`src/rtl/ethernet_mmio_bridge.sv`:
```
// ethernet_mmio_bridge: valid/ready MMIO front-end for ethernet_controller.
// Issues one-cycle controller strobes and returns one in-order response per request.
module ethernet_mmio_bridge #(
  parameter int data_width_p = 32,
  parameter int addr_width_p = 14,
  parameter int resp_els_p   = 2,
  parameter int rd_timeout_p = 15,
  localparam int max_size_lp   = $clog2(data_width_p / 8),
  localparam int size_width_lp = (max_size_lp == 0) ? 1 : $clog2(max_size_lp + 1)
) (
  input  logic                     clk_i,
  input  logic                     reset_n_i,
  input  logic                     req_v_i,
  output logic                     req_ready_o,
  input  logic                     req_we_i,
  input  logic [addr_width_p-1:0]  req_addr_i,
  input  logic [size_width_lp-1:0] req_size_i,
  input  logic [data_width_p-1:0]  req_data_i,
  output logic                     resp_v_o,
  input  logic                     resp_yumi_i,
  output logic [data_width_p-1:0]  resp_data_o,
  output logic                     resp_err_o,
  output logic [addr_width_p-1:0]  addr_o,
  output logic                     write_en_o,
  output logic                     read_en_o,
  output logic [size_width_lp-1:0] op_size_o,
  output logic [data_width_p-1:0]  write_data_o,
  input  logic [data_width_p-1:0]  read_data_i,
  input  logic                     read_data_v_i,
  output logic                     stray_rdata_o
);

  localparam int ptr_width_lp = (resp_els_p > 1) ? $clog2(resp_els_p) : 1;
  localparam int cnt_width_lp = $clog2(resp_els_p + 1);
  localparam int tmr_width_lp = (rd_timeout_p > 1) ? $clog2(rd_timeout_p) : 1;

  typedef enum logic [0:0] {
    IDLE    = 1'b0,
    WAIT_RD = 1'b1
  } state_e;

  state_e                  state_r, state_n;
  logic [tmr_width_lp-1:0] tmr_r;
  logic                    tmr_clr, tmr_inc;
  logic [ptr_width_lp-1:0] wr_ptr_r, rd_ptr_r;
  logic [cnt_width_lp-1:0] cnt_r;
  logic                    fifo_empty, fifo_full;
  logic                    enq, deq, enq_err;
  logic [data_width_p-1:0] enq_data;
  logic [addr_width_p-1:0] align_mask;
  logic                    legal, ready, strobe;
  logic                    stray_r;

  logic [data_width_p-1:0] mem_data_r [resp_els_p];
  logic                    mem_err_r  [resp_els_p];

  function automatic logic [ptr_width_lp-1:0] ptr_next(input logic [ptr_width_lp-1:0] p);
    return (p == ptr_width_lp'(resp_els_p - 1)) ? '0 : p + ptr_width_lp'(1);
  endfunction

  assign fifo_empty = (cnt_r == '0);
  assign fifo_full  = (cnt_r == cnt_width_lp'(resp_els_p));
  assign deq        = resp_yumi_i & ~fifo_empty;

  assign align_mask = (addr_width_p'(1) << req_size_i) - addr_width_p'(1);
  assign legal      = (req_size_i <= size_width_lp'(max_size_lp))
                    && ((req_addr_i & align_mask) == '0);

  always_ff @(posedge clk_i or negedge reset_n_i) begin
    if (!reset_n_i) state_r <= IDLE;
    else            state_r <= state_n;
  end

  // Ready is gated by reset so every handshake output reads 0 while reset is held.
  always_comb begin
    state_n    = state_r;
    ready      = 1'b0;
    write_en_o = 1'b0;
    read_en_o  = 1'b0;
    enq        = 1'b0;
    enq_data   = '0;
    enq_err    = 1'b0;
    tmr_clr    = 1'b0;
    tmr_inc    = 1'b0;
    case (state_r)
      IDLE: begin
        ready = reset_n_i & ~fifo_full;
        if (req_v_i && ready) begin
          if (!legal) begin
            enq     = 1'b1;
            enq_err = 1'b1;
          end else if (req_we_i) begin
            write_en_o = 1'b1;
            enq        = 1'b1;
          end else begin
            read_en_o = 1'b1;
            tmr_clr   = 1'b1;
            state_n   = WAIT_RD;
          end
        end
      end
      WAIT_RD: begin
        if (read_data_v_i) begin
          enq      = 1'b1;
          enq_data = read_data_i;
          state_n  = IDLE;
        end else if (tmr_r == tmr_width_lp'(rd_timeout_p - 1)) begin
          enq      = 1'b1;
          enq_data = '1;
          enq_err  = 1'b1;
          state_n  = IDLE;
        end else begin
          tmr_inc = 1'b1;
        end
      end
      default: state_n = IDLE;
    endcase
  end

  assign req_ready_o  = ready;
  assign strobe       = write_en_o | read_en_o;
  assign addr_o       = strobe ? req_addr_i : '0;
  assign op_size_o    = strobe ? req_size_i : '0;
  assign write_data_o = strobe ? req_data_i : '0;

  // tmr_r counts wait cycles already spent, so the timeout fires on the rd_timeout_p-th one.
  always_ff @(posedge clk_i or negedge reset_n_i) begin
    if (!reset_n_i)   tmr_r <= '0;
    else if (tmr_clr) tmr_r <= '0;
    else if (tmr_inc) tmr_r <= tmr_r + tmr_width_lp'(1);
  end

  always_ff @(posedge clk_i or negedge reset_n_i) begin
    if (!reset_n_i) begin
      wr_ptr_r <= '0;
      rd_ptr_r <= '0;
      cnt_r    <= '0;
    end else begin
      if (enq) wr_ptr_r <= ptr_next(wr_ptr_r);
      if (deq) rd_ptr_r <= ptr_next(rd_ptr_r);
      case ({enq, deq})
        2'b10:   cnt_r <= cnt_r + cnt_width_lp'(1);
        2'b01:   cnt_r <= cnt_r - cnt_width_lp'(1);
        default: cnt_r <= cnt_r;
      endcase
    end
  end

  always_ff @(posedge clk_i) begin
    if (enq) begin
      mem_data_r[wr_ptr_r] <= enq_data;
      mem_err_r[wr_ptr_r]  <= enq_err;
    end
  end

  assign resp_v_o    = ~fifo_empty;
  assign resp_data_o = fifo_empty ? '0 : mem_data_r[rd_ptr_r];
  assign resp_err_o  = ~fifo_empty & mem_err_r[rd_ptr_r];

  always_ff @(posedge clk_i or negedge reset_n_i) begin
    if (!reset_n_i)                                  stray_r <= 1'b0;
    else if (read_data_v_i && (state_r != WAIT_RD)) stray_r <= 1'b1;
  end

  assign stray_rdata_o = stray_r;

endmodule

```
`config.mk`:
```
export PLATFORM = ihp-sg13g2
export DESIGN_NAME = ethernet_mmio_bridge
export DESIGN_NICKNAME = d
export VERILOG_FILES = /design/src/rtl/ethernet_mmio_bridge.sv
export SDC_FILE = /design/constraint.sdc
export NUM_CORES = 1
export LEC_CHECK = 0
export ABC_AREA = 1
export BUFFER_PORTS_ARGS = -buffer_cell sg13g2_buf_1
export CORE_UTILIZATION = 52
export CTS_CLUSTER_DIAMETER = 120
export DETAILED_ROUTE_END_ITERATION = 6
export PLACE_DENSITY = 0.83
export SETUP_SLACK_MARGIN = 0.02
export SLEW_MARGIN = 20
export SYNTH_ARGS = -nofsm -noshare
export SYNTH_HDL_FRONTEND = slang
export SYNTH_SLANG_ARGS = --single-unit
```
`constraint.sdc`:
```
create_clock -name clk_i -period 1.9 [get_ports clk_i]
set_input_delay 0.57 -clock clk_i [delete_from_list [all_inputs] [get_ports clk_i]]
set_output_delay 0.57 -clock clk_i [all_outputs]
set_load 0.01 [all_outputs]
```
==> results.md, run 1 <==
* Port Buffers at 171
* VDD IR max at 0.00758 V
* Post-Layout Cell Count at 847
* Clock Path Buffers at 2
* CP startpoint: reset_n_i
* Type of the worst setup path: in -> out
* Post-CTS Hold Buffers at 0
* Initial Utilization at 52.9%
* Hpwl dp at 15200 um
* Clk Latency, worst-skew pair at 0.33 ns
* Logic pwr share at 31.0%
* Setup violators final at 1
* Setup TNS at -0.00135 ns
* Slowest cell on the critical path: nor2b_2
* Global-route wire length before repair at 28600 um
* Cts bufs inserted at 17
* GRT Util Overall at 10.2%
* CTS clock-pin slew for the worst setup and hold paths at 0.03 ns
* Post-synthesis cell type count at 25
* Cell Int Power at 3.85 mW
* Run status: finished, violations left
* Max FO, Critical Path at 7
* Startpoint Class: primary input
* Area Overhead vs Synth at 36.3%
* WP data required at 1.33 ns
* Count of mapped cells out of synthesis at 559
* Sink Count at 76
* Iter 0 DRT Violations at 340
* Syn_area_per_cell at 14.0 um2
* Die area at 24900 um2
* Clk_skew at 0.00477 ns
* Cell Chain, Critical Path: buf_8 -> o21ai_1 -> nor2b_2 -> nand2_2 -> nor2b_2 -> inv_4 -> buf_8 -> buf_8 -> nor2b_1 -> buf_2
* Synth Cell Area at 7830 um2
* Main combinational cell family by area after synthesis: simple AND/OR/NAND/NOR gates
* Min-delay src: stray_rdata_o$_DFFE_PN0P_
* Slew at the pin with the worst max-slew slack at 0.209 ns
* Area share of and/or/nand/nor cells after synthesis at 19.8%
* Clock power share at 19.9%
* CTS tree: done
* RSZ-0062 raised after global routing: true
* Yosys top cell area share at 47.5%
* Largest net degree at the start of global routing at 17
* CP max stage delay at 0.10 ns
* Max-fanout violation count at 1
* Leak Pwr at 330 nW
* Die Y at 158 um
* Part of the power in registers at 49.1%
* # diodes at 0
* Layout net count at 931
* Fin util at 72.1%
* Share of layout cells above drive strength 1 at 17.6%
* Top_reg_cell synth: dfrbpq_1
* Vias in the first global route at 4475
* Seq/Total Area, Yosys at 47.5%
* Leading area contributor after synthesis: dfrbpq_1
* Multiplexer share of the synthesized area at 0%
* Tap Cells at 0
* Core footprint at 14800 um2
* CP Buf/Inv Count at 5
* Routed WL at 19800 um
* Final worst slack at -0.00135 ns
* Final hold viol count at 0
* Critical Path Most Common Cell: buf_8
* DR WL/cell at 23.4 um
* Synth Register Bits at 76
* Pwr dens at 495 nW/um2
* Vias/cell at 5.31
* Hold Crit Class: reg -> reg
* Switching share of power at 27.2%
* CP arrival at 1.33 ns
* Max-Cap Viols at 0
* Slew Limit Fails at 0
* Num rows at 32
* Die W at 158 um
* Congestion Overflow GR at 0
* Initial antenna violation count at 0
* Gp weighted congestion at 0.712
* DRC Markers at 0
* I/O pin total at 172
* CTS HTree Levels at 4
* RR Startpoint: cnt_r[1]$_DFFE_PN0P_
* Fillers at 690
* Final Cycle Share at 100%
* Final min period at 1.90 ns
* CP delay by family, top: buffers and inverters
* Top post-synthesis cells by area: dfrbpq_1 (48%), o21ai_1 (12%), nand2_1 (7.6%)
* DRT Pass-1 Iters at 4
* Slew HR at 91.7%
* Failing checks: max-fanout violations, negative setup slack
* Compound-gate portion of the synthesized area at 18.1%
* Xor-xnor portion of the synthesized cell area at 0.556%
* P_sw at 1.44 mW
* YS warnings at 1
* Root buf cell: buf_4
* Antenna-violating nets left at 0
* Maximum clock rate at 526 MHz
* Vias at 4500
* # placed instances at 823
* CP Capture Type: primary output
* Worst hold slack at 0.290 ns
worst paths after layout:
kind                            cells past startpoint                           to  slack, ns
max in group asynchronous                           3    stray_rdata_o$_DFFE_PN0P_       1.09
worst max-delay path                               10             write_data_o[30]     -0.001
worst min-delay path                                1    stray_rdata_o$_DFFE_PN0P_       0.29
worst min register to register                      1    stray_rdata_o$_DFFE_PN0P_       0.29
worst max register to register                     12  mem_data_r[1][10]$_DFFE_PP_       0.40
min in group asynchronous                           2         wr_ptr_r$_DFFE_PN0P_       0.56
through the flow:
step	area, um2	worst slack, ns	power [mW]
2_1_floorplan	8300	0.130	3.56
3_3_place_gp	9760	0.00587	4.07
3_5_place_dp	9760	-0.0585	4.12
4_1_cts	10200	0.0115	5.20
5_1_grt	10700	-0.0687	5.55
6_report	10700	-0.00135	5.28
layout by cell type, fill, tap and decap left out:
cell type	instances
a21o_1	1
a21oi_1	1
a221oi_1	33
and3_1	1
buf_1	161
buf_16	5
buf_2	60
buf_4	5
buf_8	29
dfrbpq_1	74
dfrbpq_2	2
inv_1	109
inv_2	1
inv_4	2
nand2_1	78
nand2_2	8
nand2b_1	2
nand3_1	4
nand4_1	1
nor2_1	43
nor2_2	4
nor2b_1	18
nor2b_2	33
nor3_1	2
o21ai_1	101
tiehi	66
xnor2_1	2
xor2_1	1
power by group through the flow:
stage	combinational, mW	clock (mW)	sequential (mW)
after floorplan	0.985	0	2.58
after global placement	1.46	0	2.61
after detailed placement	1.51	0	2.62
after CTS	1.54	1.07	2.59
after global routing	1.81	1.13	2.61
final	1.64	1.05	2.60
kinds of logic (layout without fill, tap and decap cells):
group / Yosys count / in the layout
XOR/XNOR: 3 / 3
AND/OR/NAND/NOR: 194 / 194
flip-flops: 76 / 76
AO/OA/AOI/OAI: 136 / 136
buffers and inverters: 149 / 372
other: 1 / 66
layer usage:
| metal | routed length, um | vias to the layer above | GRT usage (%) |
|---|---|---|---|
| Metal5 | 22 | - | 0 |
| Metal4 | 955 | 2 | 0.257 |
| Metal3 | 8740 | 174 | 16.3 |
| Metal2 | 10100 | 1991 | 25.3 |
| Metal1 | - | 2333 | - |
area by class of cell:
cell class / count / area, um2 / area share [%]
sequential: 76 / 3730 / 34.9
multi-input combinational: 333 / 3150 / 29.5
timing repair buffer: 243 / 2300 / 21.6
inverter: 108 / 601 / 5.63
tie: 66 / 479 / 4.49
clock buffer: 17 / 392 / 3.67
clock inverter: 4 / 21.8 / 0.204
synthesized netlist by cell type, types with 2 or more instances:
master	number
xnor2_1	2
buf_8	11
buf_1	22
nand3_1	4
nand2_2	4
nor2b_2	2
dfrbpq_1	76
buf_2	7
inv_1	107
nor3_1	2
o21ai_1	101
nor2_1	46
a221oi_1	33
nor2b_1	49
nand2b_1	2
nand2_1	82
registers in the layout, summed over array words and instances (netlist names):
signal and flops:
wr_ptr_r 1, state_r 1, mem_err_r 2, stray_rdata_o 1, tmr_r 4, mem_data_r 64
rd_ptr_r 1, cnt_r 2
worst register-to-register path, stage delays in order (launching register included):
cell and delay (ns):
dfrbpq_2 0.20, inv_4 0.03, o21ai_1 0.10, nor2b_2 0.10, buf_1 0.09, nand2_1 0.07, nand2_2 0.05, nand2_2 0.07
nor2b_2 0.12, buf_1 0.23, buf_2 0.18, nand2_1 0.07, o21ai_1 0.05
what timing repair did:
| item | in CTS | in global routing |
|---|---|---|
| endpoints found under the setup margin | 34 | 69 |
| setup buffers | 1 | 2 |
| pin swaps | 0 | 3 |
| gates resized for setup | 24 | 94 |
Power figures use the tool's default switching activity.
==> run 2: changes to the inputs <==
==> constraint.sdc (replaced) <==
create_clock -name clk_i -period 1.75 [get_ports clk_i]
set_input_delay 0.525 -clock clk_i [delete_from_list [all_inputs] [get_ports clk_i]]
set_output_delay 0.525 -clock clk_i [all_outputs]
set_load 0.01 [all_outputs]
==> run 2 against run 1 <==
Against the previous run: the run still ends with max-fanout violations, negative setup slack unresolved; hold slack got worse by 0.0012 ns; cell count up 2.6%; sequential cell count did not move; via count grew 2.0%; combinational power grew 16%; critical path type unchanged; critical endpoint is now addr_o[11]; highest routed layer unchanged.
==> results.md, run 2 (synthesis results as in run 1) <==
* Largest Register: mem_data_r
* Run status: finished, violations left
* Biggest regs: mem_data_r: 64 flops, tmr_r: 4 flops
* Post-Layout Inst Area at 10900 um2 (+2.1%)
* CP Buf/Inv Count at 5 (unchanged)
* Die W at 158 um (unchanged)
* Metal2 usage at 26.4% (+1.2 points)
* Fin util at 73.6% (+1.5 points)
* Root buf cell: buf_4
* CP Capture Type: primary output
* Share of layout cells above drive strength 1 at 19.8% (+2.2 points)
* CP max stage delay at 0.11 ns (about the same)
* Routed WL at 19800 um (-0.24%)
* Congestion Overflow GR at 0 (unchanged)
* Setup TNS at -2.21 ns (-2.21 ns)
* DR WL/cell at 22.8 um (-2.8%)
* CP startpoint: req_size_i[0]
* CTS clock-pin slew for the worst setup and hold paths at 0.03 ns (about the same)
* Final worst slack at -0.107 ns (-0.106 ns)
* Initial antenna violation count at 0 (unchanged)
* Cell Chain, Critical Path: buf_1 -> nor2_1 -> nand2_1 -> nand2_2 -> nor2b_1 -> inv_2 -> buf_4 -> buf_4 -> nor2b_1 -> buf_2
* P_sw at 1.59 mW (+11%)
* Gp weighted congestion at 0.713 (+0.15%)
* Slew at the pin with the worst max-slew slack at 0.340 ns (+0.131 ns)
* Startpoint Class: primary input
* Cell Int Power at 4.28 mW (+11%)
* GRT Util Overall at 10.5% (+0.33 points)
* Sink Count at 76 (unchanged)
* Die area at 24900 um2 (unchanged)
* DRT Pass-1 Iters at 5 (+1)
* Slowest cell on the critical path: nor2b_1
* CP delay by family, top: buffers and inverters
* Max FO, Critical Path at 6 (-1)
* Tap Cells at 0 (unchanged)
* Maximum clock rate at 538 MHz
* Hold Crit Class: reg -> reg
* Leak Pwr at 321 nW (-2.9%)
* CTS tree: done
* Port Buffers at 171 (unchanged)
* # placed instances at 836 (+1.6%)
* Type of the worst setup path: in -> out
* Max-fanout violation count at 1 (unchanged)
* Most common cell after layout, fill and taps aside: buf_1
* I/O pin total at 172 (unchanged)
* Core footprint at 14800 um2 (unchanged)
* Clock power share at 19.5% (-0.4 points)
* Part of the power in registers at 48.1% (-1.0 points)
* Min-delay src: stray_rdata_o$_DFFE_PN0P_
* Clk_skew at 0.00268 ns (-0.00209 ns)
* Cts bufs inserted at 17 (unchanged)
* Commonest cells after routing, fill and taps aside: buf_1 (160), inv_1 (109), o21ai_1 (101)
* Iter 0 DRT Violations at 337 (-0.88%)
* RSZ-0062 raised after global routing: true
* # diodes at 0 (unchanged)
* Post-Layout Cell Count at 869 (+2.6%)
* Layout net count at 953 (+2.4%)
* Clk Latency, worst-skew pair at 0.33 ns (about the same)
* DRC Markers at 0 (unchanged)
* VDD IR max at 0.00695 V (-8.2%)
* Post-CTS Hold Buffers at 0 (unchanged)
* Slew HR at 86.4% (-5.2 points)
* CP arrival at 1.33 ns (about the same)
* WP data required at 1.22 ns (-0.11 ns)
* Clock Path Buffers at 2 (unchanged)
* Vias/cell at 5.28 (-0.63%)
* Antenna-violating nets left at 0 (unchanged)
* Final min period at 1.86 ns
* Setup violators final at 45 (+44)
* Pwr dens at 539 nW/um2 (+8.8%)
* Vias at 4588 (+2.0%)
* Metal4 Track Usage GR at 0.313% (+0.055 points)
* Grt peak-use layer: Metal2
* Switching share of power at 27.1% (-0.12 points)
* Max-Cap Viols at 0 (unchanged)
* Failing checks: max-fanout violations, negative setup slack
* Placed instance area at 9790 um2 (+0.35%)
* Final Cycle Share at 106%
* Area Overhead vs Synth at 39.2%
* Slew Limit Fails at 0 (unchanged)
* CTS HTree Levels at 4 (unchanged)
* Global-route wire length before repair at 29500 um (+3.2%)
* Logic pwr share at 32.4% (+1.4 points)
* RR Startpoint: cnt_r[0]$_DFFE_PN0P_
* Initial Utilization at 52.9% (unchanged)
* Final hold viol count at 0 (unchanged)
* Hpwl dp at 15100 um (-0.36%)
* Largest net degree at the start of global routing at 17 (unchanged)
* Die Y at 158 um (unchanged)
* Metal3 usage at 16.5% (+0.23 points)
* Vias in the first global route at 4567 (+2.1%)
* Max reg flops at 64 (unchanged)
* Num rows at 32 (unchanged)
-- run 2: cell count changes in the layout (fill, tap and decap cells not counted), sizes merged --
| cell | before | now |
|---|---|---|
| buf | 260 | 282 |
-- run 2: worst paths after layout --
check / cells past startpoint / endpoint / slack, ns
setup / recovery: 10 / addr_o[11] / -0.11
max in group asynchronous: 3 / tmr_r[3]$_DFFE_PN0P_ / 0.97
hold / removal: 1 / stray_rdata_o$_DFFE_PN0P_ / 0.29
hold reg to reg: 1 / stray_rdata_o$_DFFE_PN0P_ / 0.29
min in group asynchronous: 2 / rd_ptr_r$_DFFE_PN0P_ / 0.53
setup reg to reg: 15 / mem_data_r[0][15]$_DFFE_PP_ / 0.14
-- run 2: final cells by class --
cell class / instances / area (um2)
Fill cell: 678 / 3910
Clock buffer: 17 / 392
Tie cell: 66 / 479
Clock inverter: 4 / 21.8
Sequential cell: 76 / 3730
Inverter: 108 / 597
Timing Repair Buffer: 265 / 2530
Multi-Input combinational cell: 333 / 3140
-- run 2: repair_timing --
action                     4_1_cts  5_1_grt
setup buffers                   15        6
resized for setup               70       88
gates cloned                     0        0
pin swaps                        1        4
hold endpoints to repair         0        0
setup endpoints to repair       72      144
-- run 2: through the flow --
step | hold WS, ns | worst slack (ns) | power (mW)
floorplan | 0.276 | 0.0702 | 3.87
global placement | 0.274 | -0.0428 | 4.40
detailed placement | 0.283 | -0.115 | 4.46
CTS | 0.292 | -0.0382 | 5.68
global route | 0.314 | -0.148 | 6.17
finish | 0.289 | -0.107 | 5.87
-- run 2: metal layers --
| layer | vias to the layer above | wire length, um |
|---|---|---|
| Metal2 | 1988 | 9860 |
| Metal3 | 200 | 8790 |
| Metal1 | 2395 | - |
| Metal5 | - | 71 |
| Metal4 | 5 | 1080 |
-- run 2: power groups by stage --
| stage | registers, mW | clock network [mW] | logic (mW) |
|---|---|---|---|
| 3_5_place_dp | 2.84 | 0 | 1.62 |
| 3_3_place_gp | 2.83 | 0 | 1.57 |
| 4_1_cts | 2.82 | 1.17 | 1.70 |
| 5_1_grt | 2.84 | 1.24 | 2.09 |
| 2_1_floorplan | 2.80 | 0 | 1.07 |
| 6_report | 2.82 | 1.14 | 1.90 |
-- run 2: worst reg2reg max path, stage delays in order (launching register included) --
cell,delay (ns)
dfrbpq_2,0.22
o21ai_1,0.11
nor2b_2,0.08
buf_1,0.09
buf_1,0.07
buf_1,0.07
buf_1,0.06
buf_1,0.08
nand2_2,0.07
nand2_2,0.05
nand2_2,0.08
nor2_2,0.15
buf_8,0.13
buf_4,0.10
nand2_1,0.07
o21ai_1,0.05
==> run 3: changes to the inputs <==
==> constraint.sdc (replaced) <==
create_clock -name clk_i -period 1.75 [get_ports clk_i]
set_input_delay 0.525 -clock clk_i [delete_from_list [all_inputs] [get_ports clk_i]]
set_output_delay 0.525 -clock clk_i [all_outputs]
set_load 0.1 [all_outputs]
==> run 3 against run 2 <==
Against the previous run: sequential power barely moved; the run still ends with max-fanout violations, negative setup slack unresolved; clock skew increased by 0.0039 ns; worst setup slack worse by 0.030 ns; cell count increased by 2.2%; critical path depth did not move; sequential share of layout area fell by 4.6 points; hold slack better by 0.0070 ns; largest cell class is now non-clock buffers; clock-buffer cell count is 11 higher; critical endpoint is now write_data_o[18].
==> results.md, run 3 (synthesis results as in run 1) <==
* DRT Pass-1 Iters at 4 (-1)
* Final min period at 1.89 ns (+0.0296 ns)
* Global-route wire length before repair at 34500 um (+17%)
* Cts bufs inserted at 17 (unchanged)
* Port Buffers at 171 (unchanged)
* WP data required at 1.22 ns (about the same)
* Largest Register: mem_data_r
* Placed instance area at 11400 um2 (+17%)
* Die area at 24900 um2 (unchanged)
* Vias at 4940 (+7.7%)
* RSZ-0062 raised after global routing: true
* Fillers at 466 (-31%)
* Post-CTS Hold Buffers at 0 (unchanged)
* Vias/cell at 5.56 (+5.4%)
* Total power at 8.62 mW (+47%)
* Final hold viol count at 0 (unchanged)
* # placed instances at 835 (-0.12%)
* Switching share of power at 39.9% (+13 points)
* Largest net degree at the start of global routing at 17 (unchanged)
* CP Capture Type: primary output
* Clk_skew at 0.00660 ns (+0.00391 ns)
* GRT Util Overall at 12.6% (+2.1 points)
* Pwr dens at 685 nW/um2 (+27%)
* Fin util at 85.0% (+11 points)
* Max-Cap Viols at 0 (unchanged)
* Final worst slack at -0.137 ns (-0.0296 ns)
* I/O pin total at 172 (unchanged)
* Initial antenna violation count at 0 (unchanged)
* Logic pwr share at 52.6% (+20 points)
* Slew HR at 82.8% (-3.6 points)
* Area Overhead vs Synth at 60.6%
* # diodes at 0 (unchanged)
* Num rows at 32 (unchanged)
* DR WL/cell at 26.9 um (+18%)
* Vias in the first global route at 4762 (+4.3%)
* Core footprint at 14800 um2 (unchanged)
* Die Y at 158 um (unchanged)
* Routed WL at 23900 um (+21%)
* Slew at the pin with the worst max-slew slack at 0.431 ns (+0.0912 ns)
* CTS tree: done
* Sink Count at 76 (unchanged)
* Iter 0 DRT Violations at 396 (+18%)
* CTS clock-pin slew for the worst setup and hold paths at 0.04 ns (about the same)
* Part of the power in registers at 32.8% (-15 points)
* Startpoint Class: primary input
* VDD IR max at 0.0160 V (+130%)
* Post-Layout Cell Count at 888 (+2.2%)
* Type of the worst setup path: in -> out
* Run status: finished, violations left
* Slew Limit Fails at 0 (unchanged)
* DRC Markers at 0 (unchanged)
* Antenna-violating nets left at 0 (unchanged)
* Max-fanout violation count at 1 (unchanged)
* Clock power share at 14.7% (-4.8 points)
* Leak Pwr at 291 nW (-9.3%)
* Failing checks: max-fanout violations, negative setup slack
* Initial Utilization at 52.9% (unchanged)
* Share of layout cells above drive strength 1 at 25.9% (+6.1 points)
* P_sw at 3.44 mW (+120%)
* Cell Int Power at 5.17 mW (+21%)
* Final Cycle Share at 108% (+1.7 points)
* Congestion Overflow GR at 0 (unchanged)
* Die W at 158 um (unchanged)
* Clock Path Buffers at 2 (unchanged)
* Hold Crit Class: reg -> reg
* CTS HTree Levels at 4 (unchanged)
* Layout net count at 961 (+0.84%)
* Most common cell after layout, fill and taps aside: buf_1
* Root buf cell: buf_4
* CP arrival at 1.36 ns (+0.03 ns)
* Setup violators final at 62 (+38%)
* Max reg flops at 64 (unchanged)
* Maximum clock rate at 530 MHz (-1.6%)
* Commonest cells after routing, fill and taps aside: buf_1 (143), buf_8 (117), inv_1 (107)
* Setup TNS at -5.18 ns (-2.96 ns)
* Tap Cells at 0 (unchanged)
* Max FO, Critical Path at 8 (+2)
* Clk Latency, worst-skew pair at 0.34 ns (about the same)
* Post-Layout Inst Area at 12600 um2 (+15%)
* Gp weighted congestion at 0.658 (-7.6%)
* Hpwl dp at 17300 um (+14%)
* Biggest regs: mem_data_r: 64 flops, tmr_r: 4 flops
run 3: cell types whose count changed in the layout (fill, tap and decap cells not counted), sizes merged:
cell  before  now
buf      282  301
run 3: metal layers:
| layer | up-vias | routed length [um] | track usage, % |
|---|---|---|---|
| Metal2 | 2250 | 12100 | 33.5 |
| Metal4 | 4 | 1850 | 0.864 |
| Metal3 | 264 | 9890 | 17.9 |
| Metal1 | 2422 | - | - |
| Metal5 | - | 17 | 0 |
run 3: through the flow:
stage	setup WS [ns]	hold slack (ns)
2_1_floorplan	-0.181	0.276
3_3_place_gp	-0.0814	0.272
3_5_place_dp	-0.153	0.283
4_1_cts	-0.0656	0.293
5_1_grt	-0.215	0.309
6_report	-0.137	0.296
run 3: layout make-up:
| cell class | count | area, um2 | area share (%) |
|---|---|---|---|
| Clock buffer | 28 | 472 | 3.75 |
| Clock inverter | 4 | 21.8 | 0.173 |
| Inverter | 108 | 615 | 4.89 |
| Multi-Input combinational cell | 333 | 3220 | 25.6 |
| Sequential cell | 76 | 3730 | 29.6 |
| Tie cell | 66 | 479 | 3.81 |
| Timing Repair Buffer | 273 | 4040 | 32.2 |
run 3: worst max-delay path: stages:
cell and delay [ns]:
buf_8 0.05, o21ai_1 0.08, nor2b_2 0.09, nand2_2 0.07
nor2b_2 0.08, inv_4 0.07, buf_16 0.09, buf_16 0.07
nor2b_2 0.09, buf_8 0.13
run 3: worst paths after layout:
| check | from | to | slack [ns] | depth (start not counted) |
|---|---|---|---|---|
| max in group asynchronous | reset_n_i | tmr_r[3]$_DFFE_PN0P_ | 0.98 | 3 |
| max reg2reg | cnt_r[1]$_DFFE_PN0P_ | mem_data_r[0][16]$_DFFE_PP_ | 0.17 | 15 |
| min in group asynchronous | reset_n_i | cnt_r[0]$_DFFE_PN0P_ | 0.56 | 2 |
| min | stray_rdata_o$_DFFE_PN0P_ | stray_rdata_o$_DFFE_PN0P_ | 0.30 | 1 |
| max | reset_n_i | write_data_o[18] | -0.14 | 10 |
| min reg2reg | stray_rdata_o$_DFFE_PN0P_ | stray_rdata_o$_DFFE_PN0P_ | 0.30 | 1 |
run 3: power by group through the flow:
stage / clock network (mW) / logic, mW / registers, mW
4_1_cts: 1.28 / 4.38 / 2.82
5_1_grt: 1.36 / 4.73 / 2.84
6_report: 1.26 / 4.53 / 2.82
3_3_place_gp: 0 / 4.03 / 2.83
3_5_place_dp: 0 / 4.12 / 2.85
2_1_floorplan: 0 / 2.84 / 2.80
run 3: what timing repair did:
item | 4_1_cts | 5_1_grt
setup buffers | 13 | 12
pin swaps | 11 | 22
endpoints found under the setup margin | 78 | 80
resized for setup | 56 | 21
